===== src/rtl/row_load_pkg.sv =====
// Shared defaults and state encoding for the row load sequencer.
package row_load_pkg;

  localparam int WIDTH_DEF = 16;
  localparam int LANES_DEF = 10;
  localparam int ROWS_DEF  = 10;

  typedef enum logic [1:0] {
    S_IDLE,
    S_FILL,
    S_LOAD,
    S_WAIT
  } state_t;

  function automatic int cw(input int n);
    return (n > 1) ? $clog2(n) : 1;
  endfunction

endpackage


===== src/rtl/modn_counter.sv =====
// Modulo-N counter with clear, enable, wrap at N-1 and terminal count.
module modn_counter
  import row_load_pkg::*;
#(
  parameter int N = 10,
  parameter int W = cw(N)
) (
  input  logic         clk,
  input  logic         reset,
  input  logic         clear,
  input  logic         enable,
  output logic [W-1:0] cnt,
  output logic         tc
);

  assign tc = (cnt == W'(N - 1));

  always_ff @(posedge clk) begin
    if (reset || clear) begin
      cnt <= '0;
    end else if (enable) begin
      cnt <= tc ? '0 : cnt + W'(1);
    end
  end

endmodule


===== src/rtl/row_load_seq.sv =====
// Assembles a streamed matrix into rows and hands each row to a
// downstream register bank with a load strobe and consume handshake.
module row_load_seq
  import row_load_pkg::*;
#(
  parameter int WIDTH = WIDTH_DEF,
  parameter int LANES = LANES_DEF,
  parameter int ROWS  = ROWS_DEF,
  localparam int LW   = cw(LANES),
  localparam int RW   = cw(ROWS)
) (
  input  logic               CLK,
  input  logic               reset,
  input  logic               start,
  input  logic               abort,
  input  logic [WIDTH-1:0]   in_data,
  input  logic               in_valid,
  output logic               in_ready,
  output logic [WIDTH*LANES-1:0] dout,
  output logic               ld,
  input  logic               consume,
  output logic [RW-1:0]      row_idx,
  output logic               busy,
  output logic               done
);

  state_t        state;
  logic [LW-1:0] lane_cnt;
  logic [RW-1:0] row_cnt;
  logic          lane_tc;
  logic          row_tc;
  logic          accept;
  logic          last_word;
  logic          row_step;
  logic          lane_clr;
  logic          row_clr;

  // in_ready is high exactly in FILL, so it doubles as the state qualifier
  assign accept    = in_ready & in_valid & ~abort;
  assign last_word = accept & lane_tc;
  assign row_step  = (state == S_WAIT) & consume & ~abort;
  assign lane_clr  = (state != S_FILL) | abort;
  assign row_clr   = (state == S_IDLE) | abort;
  assign row_idx   = row_cnt;

  modn_counter #(.N(LANES), .W(LW)) u_lane (
    .clk    (CLK),
    .reset  (reset),
    .clear  (lane_clr),
    .enable (accept),
    .cnt    (lane_cnt),
    .tc     (lane_tc)
  );

  // row counter wraps to zero on the final consume
  modn_counter #(.N(ROWS), .W(RW)) u_row (
    .clk    (CLK),
    .reset  (reset),
    .clear  (row_clr),
    .enable (row_step),
    .cnt    (row_cnt),
    .tc     (row_tc)
  );

  always_ff @(posedge CLK) begin
    if (reset) begin
      state    <= S_IDLE;
      in_ready <= 1'b0;
      ld       <= 1'b0;
      busy     <= 1'b0;
      done     <= 1'b0;
      dout     <= '0;
    end else begin
      ld   <= 1'b0;
      done <= 1'b0;
      if (accept) begin
        for (int k = 0; k < LANES; k++) begin
          if (lane_cnt == LW'(k)) begin
            dout[k*WIDTH +: WIDTH] <= in_data;
          end
        end
      end
      if (abort && state != S_IDLE) begin
        state    <= S_IDLE;
        in_ready <= 1'b0;
        busy     <= 1'b0;
      end else begin
        unique case (state)
          S_IDLE: begin
            if (start) begin
              state    <= S_FILL;
              in_ready <= 1'b1;
              busy     <= 1'b1;
            end
          end
          S_FILL: begin
            if (last_word) begin
              state    <= S_LOAD;
              in_ready <= 1'b0;
              ld       <= 1'b1;
            end
          end
          S_LOAD: begin
            state <= S_WAIT;
          end
          S_WAIT: begin
            if (row_step) begin
              if (row_tc) begin
                state <= S_IDLE;
                busy  <= 1'b0;
                done  <= 1'b1;
              end else begin
                state    <= S_FILL;
                in_ready <= 1'b1;
              end
            end
          end
          default: begin
            state <= S_IDLE;
          end
        endcase
      end
    end
  end

endmodule


===== config.mk =====
export PLATFORM = ihp-sg13g2
export DESIGN_NAME = row_load_seq
export DESIGN_NICKNAME = d
export VERILOG_FILES = /design/src/rtl/row_load_pkg.sv /design/src/rtl/modn_counter.sv /design/src/rtl/row_load_seq.sv
export SDC_FILE = /design/constraint.sdc
export NUM_CORES = 1
export LEC_CHECK = 0
export ABC_AREA = 1
export ABC_CLOCK_PERIOD_IN_PS = 1000
export BUFFER_PORTS_ARGS = -buffer_cell sg13g2_buf_2
export CORE_ASPECT_RATIO = 1.1
export CORE_MARGIN = 20
export CORE_UTILIZATION = 30
export DETAILED_ROUTE_END_ITERATION = 12
export PLACE_DENSITY = 0.61
export RECOVER_POWER = 25
export SLEW_MARGIN = 30
export SYNTH_ARGS = -nofsm -noshare
export SYNTH_HDL_FRONTEND = slang
export SYNTH_SLANG_ARGS = --single-unit

===== constraint.sdc =====
create_clock -name CLK -period 1 [get_ports CLK]
set_input_delay 0.15 -clock CLK [delete_from_list [all_inputs] [get_ports CLK]]
set_output_delay 0.15 -clock CLK [all_outputs]
set_load 0.005 [all_outputs]

==> impl_metrics.py, run 1 <==
metrics = {
    "yosys": {
        "ys_ff_latch": 174,
        "yosys_warnings": 1,
        "synth_top_area_share": 0.561,
        "synthXorXnorAreaFrac": 0.000955,
        "yosysTopAreaCell": "dfrbpq_1",
        "synth_compound_area_frac": 0.0675,
        "synth_mux_area_frac": 0,
        "syn_area_per_cell_um2": 18.3,
        "synthCells": 828,
        "synth_comb_area_leader": "simple AND/OR/NAND/NOR gates",
        "ys_types": 24,
        "synth_area_leaders": "dfrbpq_1 (56%), nor2_2 (10%), nor3_2 (7.5%)",
        "synth-simple-area-share": 0.275,
        "synth_area_mm2": 0.0152,
        "synth-seq-area-share": 0.561,
    },
    "timing": {
        "rsz0062_at_grt": "true",
        "drv_fanout": 1,
        "fin_setup_tns_ns": -8.88,
        "slew_viol_final": 0,
        "setup_ws_ns": -0.115,
        "fmax_mhz": 897,
        "maxSlewHeadroom": 0.900,
        "timing.final.crit_period_ns": 1.12,
        "tightest_slew_ns": 0.252,
        "finalCritPeriodShare": 1.12,
        "whs_ns": 0.0227,
        "finalClockSkew_ns": 0.0135,
        "finalHoldViolCount": 0,
        "setup_viol": 156,
    },
    "floorplan": {
        "die_h_um": 276,
        "io_pins": 190,
        "initial_core_util": 0.308,
        "die_area_mm2": 0.0703,
        "core_area_mm2": 0.0494,
        "rows": 61,
        "chipWidth_um": 255,
        "nWellTaps": 0,
    },
    "cts": {
        "cts_tree": "built",
        "cts.sinks": 174,
        "htree_levels": 5,
        "clk_latency_ns": 0.38,
        "clk_path_buf_depth": 3,
        "cts_buffers": 49,
        "clock-root-buffer": "buf_8",
        "clk_pin_slew_ns": 0.03,
    },
    "detailed_routing": {
        "first_pass_iters": 4,
        "drt-metal2-wl_um": 21700,
        "drt_iter0_drc": 257,
        "metal4_wirelength_um": 303,
        "ant_nets": 0,
        "wl_per_cell_um": 29.4,
        "wl_metal3_um": 17800,
        "vias_per_cell": 5.01,
        "wirelength_um": 39700,
        "post-route-drc-count": 0,
        "vias": 6758,
    },
    "pwr": {
        "power.leakage_nw": 1860,
        "peakVddDrop_uv": 17500,
        "powerDensity_mw_per_mm2": 787,
    },
    "critical_path": {
        "crit_required_ns": 1.26,
        "start_kind": "register",
        "path_class": "register to register",
        "r2r_slack_ns": -0.12,
        "crit_path_end_kind": "register",
        "cp_max_fo": 8,
        "critPathArrivalTime_ns": 1.37,
    },
    "final_layout": {
        "syn_to_final_growth_pct": 47.6,
        "final_cell_area_mm2": 0.0224,
        "fin_cells": 1350,
        "diodes": 0,
        "fin_util": 0.454,
        "drive_above_1_share": 0.475,
        "final_nets": 1360,
    },
    "placement": {
        "dp_hpwl_um": 30200,
        "portBuffers": 189,
        "dp_cells": 1258,
        "place_area_mm2": 0.0191,
        "routabilityCongestion": 0.524,
    },
    "outcome": {
        "status": "finished with violations",
        "violations": "max-fanout violations, negative setup slack",
    },
    "global_routing": {
        "grt_pass1_wl_um": 56700,
        "track_usage": 0.0731,
        "grt.overflow.total": 0,
        "antenna_found_initial": 0,
        "grt_max_degree": 17,
        "grt_pass1_vias": 7310,
    },
    "worst_hold_path": {
        "hold_class": "primary input to register",
    },
    "flow_run": {
        "max_cap_viol_count": 0,
    },
}
[cell usage after synthesis]
| cell | n |
|---|---|
| buf_8 | 7 |
| buf_4 | 10 |
| nand2_2 | 1 |
| inv_8 | 7 |
| o21ai_1 | 55 |
| dfrbpq_1 | 174 |
| buf_2 | 7 |
| nor2b_1 | 3 |
| inv_4 | 1 |
| nand3b_1 | 2 |
| nor3_1 | 48 |
| inv_2 | 2 |
| nor2_2 | 141 |
| buf_1 | 36 |
| buf_16 | 7 |
| nor3_2 | 70 |
| inv_1 | 62 |
| nand2b_1 | 2 |
| nand2_1 | 19 |
| nand3_1 | 11 |
| a21oi_1 | 58 |
| nor2_1 | 103 |
| tiehi | 1 |
| xnor2_1 | 1 |
[layout by cell type (no fill, tap or decap), types with 4 or more instances in the layout]
master / instances
nor2_2: 200
nand2_2: 4
buf_16: 36
nand2_1: 16
a21oi_2: 6
nand3_1: 11
buf_1: 88
inv_2: 4
buf_8: 93
tiehi: 174
dfrbpq_1: 173
nor3_1: 10
buf_4: 13
dlygate4sd3_1: 4
buf_2: 168
inv_16: 4
nor2_1: 44
o21ai_1: 55
nor3_2: 108
inv_1: 74
a21oi_1: 52
[registers in the layout, summed over array words and instances (netlist names)]
register and flops:
state 2, u_lane.cnt 4, u_row.cnt 4, ld 1, in_ready 1, dout 160
busy 1, done 1
[layout make-up]
| class | count | area, um^2 |
|---|---|---|
| Fill cell | 2962 | 26900 |
| Sequential cell | 174 | 8530 |
| Inverter | 72 | 559 |
| Tie cell | 174 | 1260 |
| Clock inverter | 14 | 76.2 |
| Clock buffer | 49 | 1500 |
| Multi-Input combinational cell | 514 | 5750 |
| Timing Repair Buffer | 353 | 4740 |
[cell families (layout without fill, tap and decap cells)]
family                    after synthesis  count (layout)
and+or+nand+nor                       400             400
buffers and inverters                 139             488
AOI/OAI and AO/OA                     113             113
xor gates and xnor gates                1               1
other                                   1             174
DFF                                   174             174
[worst max-delay path: stages, from the launching register on]
cell	delay, ns
dfrbpq_2	0.19
nand3_1	0.07
buf_4	0.10
nor2_2	0.06
buf_8	0.09
buf_8	0.07
nand2_2	0.05
buf_8	0.11
buf_16	0.08
o21ai_1	0.14
a21oi_2	0.06
[metrics by stage]
step	power, mW	setup slack, ns
floorplan	10.0	-0.00119
global placement	10.4	-0.206
detailed placement	10.4	-0.231
CTS	17.7	-0.149
global route	18.2	-0.181
finish	17.7	-0.115
[power breakdown]
group	switching [mW]	internal, mW
Combinational	0.534	0.317
Sequential	0.0412	9.53
Clock	2.44	4.79
Total	3.01	14.6
[worst paths after layout]
check,start,endpoint,cells after the start
worst max-delay path,in_ready,dout[121],10
worst min-delay path,in_data[12],dout[140],3
worst max register to register,in_ready,dout[121],10
worst min register to register,dout[140],dout[140],2
[metal layers]
metal | track usage | up-vias | share of wire
Metal1 | - | 3657 | -
Metal2 | 0.178 | 3056 | 0.55
Metal3 | 0.120 | 45 | 0.45
Metal4 | 0 | 0 | 0.0076
Metal5 | 0 | - | 0
[repair_timing]
| item | 4_1_cts | 5_1_grt |
|---|---|---|
| endpoints found under the hold margin | 2 | 2 |
| setup endpoints to repair | 145 | 171 |
| gates resized for setup | 96 | 100 |
| setup buffers | 19 | 10 |
| hold buffers | 2 | 2 |
| pin swaps | 21 | 33 |
No activity file was read; power rests on OpenSTA's default activity.
==> run 2: changes to the inputs <==
RECOVER_POWER = 100   (was 25)
==> run 2 against run 1 <==
The run still ends with max-fanout violations, negative setup slack unresolved. Setup slack gained 0.0024 ns. Sequential share of layout area increased by 0.39 points. Sequential cell count stayed put. Global-route usage did not move. Critical path type unchanged. Non-clock buffer count did not move. Highest routed layer unchanged.
==> impl_metrics.py, run 2 (synthesis gave the netlist of run 1 again) <==
metrics = {
    "pwr": {
        "combPwrFrac": 0.048,
        "pwr-share-clk": 0.409,
        "intPower_mw": 14.6,
        "sw_frac_of_total": 0.170,
        "seq_power_share": 0.543,
        "power_switching_mw": 2.99,
        "total_power_mw": 17.6,
        "power.leakage_nw": 1860,
        "powerDensity_mw_per_mm2": 794,
        "peakVddDrop_uv": 17400,
    },
    "floorplan": {
        "initial_core_util": 0.308,
        "die_h_um": 276,
        "core_area_mm2": 0.0494,
        "chipWidth_um": 255,
        "io_pins": 190,
        "nWellTaps": 0,
        "die_area_mm2": 0.0703,
        "rows": 61,
    },
    "global_routing": {
        "grt.overflow.total": 0,
        "track_usage": 0.0731,
        "grt_pass1_wl_um": 56700,
        "grt_pass1_vias": 7310,
        "grt_max_degree": 17,
        "antenna_found_initial": 0,
    },
    "final_layout": {
        "drive_above_1_share": 0.383,
        "largest_reg_flops": 160,
        "final_nets": 1360,
        "fin_cells": 1350,
        "final_common_cell": "buf_1",
        "top_regs": "dout x160, u_lane.cnt x4, u_row.cnt x4",
        "final_cell_mix": "buf_1 (211), nor2_2 (200), tiehi (174), dfrbpq_1 (173), nor3_2 (107)",
        "fin_util": 0.450,
        "largest_register": "dout",
        "syn_to_final_growth_pct": 46.0,
        "diodes": 0,
    },
    "worst_hold_path": {
        "hold_depth": 3,
        "hp-start": "in_data[12]",
        "hold_path_end": "dout[140]",
        "hold_class": "primary input to register",
    },
    "timing": {
        "drv_fanout": 1,
        "timing.final.crit_period_ns": 1.11,
        "fmax_mhz": 899,
        "setup_ws_ns": -0.113,
        "finalCritPeriodShare": 1.11,
        "slew_viol_final": 0,
        "rsz0062_at_grt": "true",
        "finalClockSkew_ns": 0.0135,
        "maxSlewHeadroom": 0.900,
        "setup_viol": 157,
        "finalHoldViolCount": 0,
        "tightest_slew_ns": 0.251,
        "fin_setup_tns_ns": -8.88,
    },
    "placement": {
        "dp_cells": 1258,
        "routabilityCongestion": 0.524,
        "dp_hpwl_um": 30200,
        "portBuffers": 189,
    },
    "critical_path": {
        "critPathArrivalTime_ns": 1.37,
        "cp_max_fo": 8,
        "r2r-start": "in_ready",
        "crit_path_end_kind": "register",
        "worstReg2RegEnd": "dout[121]",
        "reg2reg_depth": 10,
        "r2r_slack_ns": -0.11,
        "path_class": "register to register",
        "start_kind": "register",
        "crit_required_ns": 1.26,
    },
    "cts": {
        "cts_tree": "built",
        "cts.sinks": 174,
        "clk_pin_slew_ns": 0.03,
        "cts_buffers": 49,
        "clk_latency_ns": 0.38,
        "clk_path_buf_depth": 3,
        "clock-root-buffer": "buf_8",
        "htree_levels": 5,
    },
    "detailed_routing": {
        "vias_per_cell": 5.00,
        "drt_iter0_drc": 274,
        "post-route-drc-count": 0,
        "wl_per_cell_um": 29.3,
        "wirelength_um": 39500,
        "metal4_wirelength_um": 262,
        "drt-metal2-wl_um": 21600,
        "wl_metal3_um": 17700,
        "vias": 6750,
        "first_pass_iters": 4,
        "ant_nets": 0,
    },
    "flow_run": {
        "max_cap_viol_count": 0,
    },
    "outcome": {
        "violations": "max-fanout violations, negative setup slack",
        "status": "finished with violations",
    },
}
-- run 2: repair_timing --
item                                   CTS  global route
resized for setup                       96           100
setup endpoints to repair              145           171
hold buffers                             2             2
pin swaps                               21            33
endpoints found under the hold margin    2             2
setup buffers                           19            10
-- run 2: cell type report --
cell class | instances | area, um^2
clock inverter | 14 | 76.2
sequential | 174 | 8530
clock buffer | 49 | 1500
multi-input combinational | 514 | 5750
tie | 174 | 1260
timing repair buffer | 353 | 4520
fill | 2994 | 27200
inverter | 72 | 559
-- run 2: power by group through the flow --
stage               Sequential, mW  Clock (mW)  Combinational, mW
finish                        9.57        7.21              0.840
global route                  9.57        7.68              0.940
CTS                           9.57        7.35              0.811
detailed placement            9.66           0              0.757
global placement              9.66           0              0.756
floorplan                     9.65           0              0.391
-- run 2: through the flow --
step / cell area (um^2) / hold slack (ns) / setup WS, ns
finish: 22200 / 0.0240 / -0.113
CTS: 21600 / 0.000429 / -0.149
floorplan: 16500 / 0.273 / -0.00119
detailed placement: 19100 / 0.278 / -0.231
global route: 22200 / 0.00820 / -0.181
global placement: 19100 / 0.275 / -0.206
-- run 2: worst max-delay path by stage --
stage / startpoint / to / slack (ns) / cells past startpoint
2_1_floorplan: in_ready / dout[56] / -0.001 / 8
3_3_place_gp: abort / dout[42] / -0.21 / 11
3_5_place_dp: abort / dout[32] / -0.23 / 11
4_1_cts: in_ready / dout[32] / -0.15 / 9
5_1_grt: in_ready / dout[95] / -0.18 / 10
6_report: in_ready / dout[121] / -0.11 / 10
-- run 2: critical path, stage by stage, from the launching register on --
cell and delay [ns]:
dfrbpq_2 0.19, nand3_1 0.07, buf_4 0.09, nor2_2 0.06, buf_8 0.09, buf_8 0.07, nand2_2 0.05, buf_8 0.11
buf_16 0.08, o21ai_1 0.14, a21oi_2 0.06
-- run 2: metal layers --
metal   track usage  share of wire
Metal2        0.178           0.55
Metal3        0.120           0.45
Metal4            0         0.0066
Metal5            0              0
==> run 3: changes to the inputs <==
SETUP_SLACK_MARGIN = 0.02   (was default)
==> run 3 against run 2 <==
The flow still finishes with violations (max-fanout violations, negative setup slack). Largest power group unchanged. Non-clock buffer count is 5 lower. Clock-buffer cell count stayed put. Highest routed layer unchanged. Global-route usage is 0.092 points higher. Routed wire length is 0.61% higher. Sequential power hardly changed. Design area is 1.5% lower. Critical path type unchanged.
==> impl_metrics.py, run 3 (synthesis gave the netlist of run 1 again) <==
metrics = {
    "final_layout": {
        "final_cell_mix": "buf_1 (217), nor2_2 (198), tiehi (174), dfrbpq_1 (173), nor3_2 (95)",
        "regArea_mm2": 0.00853,
        "final_common_cell": "buf_1",
        "largest_reg_flops": 160,
        "diodes": 0,
        "largest_register": "dout",
        "multi_input_area_mm2": 0.00565,
        "fillers": 3029,
        "fin_cells": 1345,
        "drive_above_1_share": 0.361,
        "top_regs": "dout x160, u_lane.cnt x4, u_row.cnt x4",
        "final_nets": 1355,
        "syn_to_final_growth_pct": 43.8,
        "final_cell_area_mm2": 0.0219,
    },
    "cts": {
        "htree_levels": 5,
        "clock-root-buffer": "buf_8",
        "clk_latency_ns": 0.38,
        "cts_tree": "built",
        "cts_buffers": 49,
        "cts.sinks": 174,
        "clk_pin_slew_ns": 0.03,
        "clk_path_buf_depth": 3,
    },
    "floorplan": {
        "rows": 61,
        "nWellTaps": 0,
        "core_area_mm2": 0.0494,
        "die_h_um": 276,
        "io_pins": 190,
        "initial_core_util": 0.308,
        "chipWidth_um": 255,
        "die_area_mm2": 0.0703,
    },
    "detailed_routing": {
        "first_pass_iters": 4,
        "vias_per_cell": 5.01,
        "wirelength_um": 39800,
        "post-route-drc-count": 0,
        "drt_iter0_drc": 255,
        "wl_per_cell_um": 29.6,
        "vias": 6743,
        "wl_metal3_um": 18100,
        "ant_nets": 0,
        "drt-metal2-wl_um": 21400,
        "metal4_wirelength_um": 317,
    },
    "timing": {
        "finalHoldViolCount": 0,
        "maxSlewHeadroom": 0.896,
        "setup_viol": 164,
        "tightest_slew_ns": 0.260,
        "fmax_mhz": 875,
        "setup_ws_ns": -0.143,
        "finalClockSkew_ns": 0.00916,
        "finalCritPeriodShare": 1.14,
        "drv_fanout": 1,
        "timing.final.crit_period_ns": 1.14,
        "fin_setup_tns_ns": -13.04,
        "slew_viol_final": 0,
        "rsz0062_at_grt": "true",
        "whs_ns": 0.00708,
    },
    "pwr": {
        "power.leakage_nw": 1870,
        "seq_power_share": 0.541,
        "pwr-share-clk": 0.411,
        "power_switching_mw": 3.04,
        "total_power_mw": 17.7,
        "sw_frac_of_total": 0.172,
        "peakVddDrop_uv": 10300,
        "intPower_mw": 14.6,
        "combPwrFrac": 0.048,
        "powerDensity_mw_per_mm2": 809,
    },
    "global_routing": {
        "grt_pass1_vias": 7228,
        "track_usage": 0.0740,
        "grt.overflow.total": 0,
        "antenna_found_initial": 0,
        "grt_max_degree": 17,
        "grt_pass1_wl_um": 56900,
    },
    "placement": {
        "dp_cells": 1260,
        "dp_hpwl_um": 29900,
        "place_area_mm2": 0.0191,
        "portBuffers": 189,
        "routabilityCongestion": 0.525,
    },
    "critical_path": {
        "critPathArrivalTime_ns": 1.39,
        "cp_max_fo": 8,
        "path_class": "register to register",
        "crit_path_end_kind": "register",
        "r2r_slack_ns": -0.14,
        "crit_required_ns": 1.25,
        "start_kind": "register",
    },
    "outcome": {
        "status": "finished with violations",
        "violations": "max-fanout violations, negative setup slack",
    },
    "worst_hold_path": {
        "hold_class": "primary input to register",
    },
    "flow_run": {
        "max_cap_viol_count": 0,
    },
}
run 3: worst paths after layout:
kind                  start         to  depth (start not counted)
hold / removal        reset   dout[75]                          2
setup reg to reg   in_ready  dout[111]                         10
setup / recovery   in_ready  dout[111]                         10
hold reg to reg   dout[116]  dout[116]                          2
run 3: power by group through the flow:
| stage | clock, mW | sequential (mW) | combinational, mW |
|---|---|---|---|
| final | 7.26 | 9.57 | 0.857 |
| after global placement | 0 | 9.65 | 0.756 |
| after detailed placement | 0 | 9.65 | 0.761 |
| after global routing | 7.66 | 9.57 | 0.959 |
| after floorplan | 0 | 9.65 | 0.391 |
| after CTS | 7.37 | 9.56 | 0.833 |
run 3: routing by layer:
metal,GRT usage,up-vias,share of wire
Metal3,0.123,56,0.46
Metal5,0,-,0
Metal2,0.178,3039,0.54
Metal1,-,3648,-
Metal4,0,0,0.0080
run 3: per-stage QoR:
step	setup slack [ns]	utilization
4_1_cts	-0.160	0.440
6_report	-0.143	0.443
5_1_grt	-0.243	0.443
2_1_floorplan	-0.00119	-
3_3_place_gp	-0.275	0.387
3_5_place_dp	-0.230	0.387
run 3: what timing repair did:
action	CTS	global route
resized for setup	109	60
hold buffers	7	0
setup buffers	9	7
hold endpoints to repair	11	0
pin swaps	18	24
setup endpoints to repair	162	171
run 3: worst max-delay path, stage by stage (launching register included):
cell and delay [ns]:
dfrbpq_2 0.18, nand3_1 0.08, buf_4 0.09, nor2_2 0.06
buf_8 0.09, nand3_1 0.14, buf_8 0.15, inv_16 0.04
buf_8 0.06, nor2_2 0.03, nor3_2 0.08
run 3: layout make-up:
| class | count | share of cell area |
|---|---|---|
| clock buffers | 49 | 0.0688 |
| tie cells | 174 | 0.0578 |
| repair buffers | 348 | 0.197 |
| clock inverters | 14 | 0.00349 |
| flip-flops and latches | 174 | 0.390 |
| multi-input cells | 514 | 0.259 |
| inverters | 72 | 0.0238 |
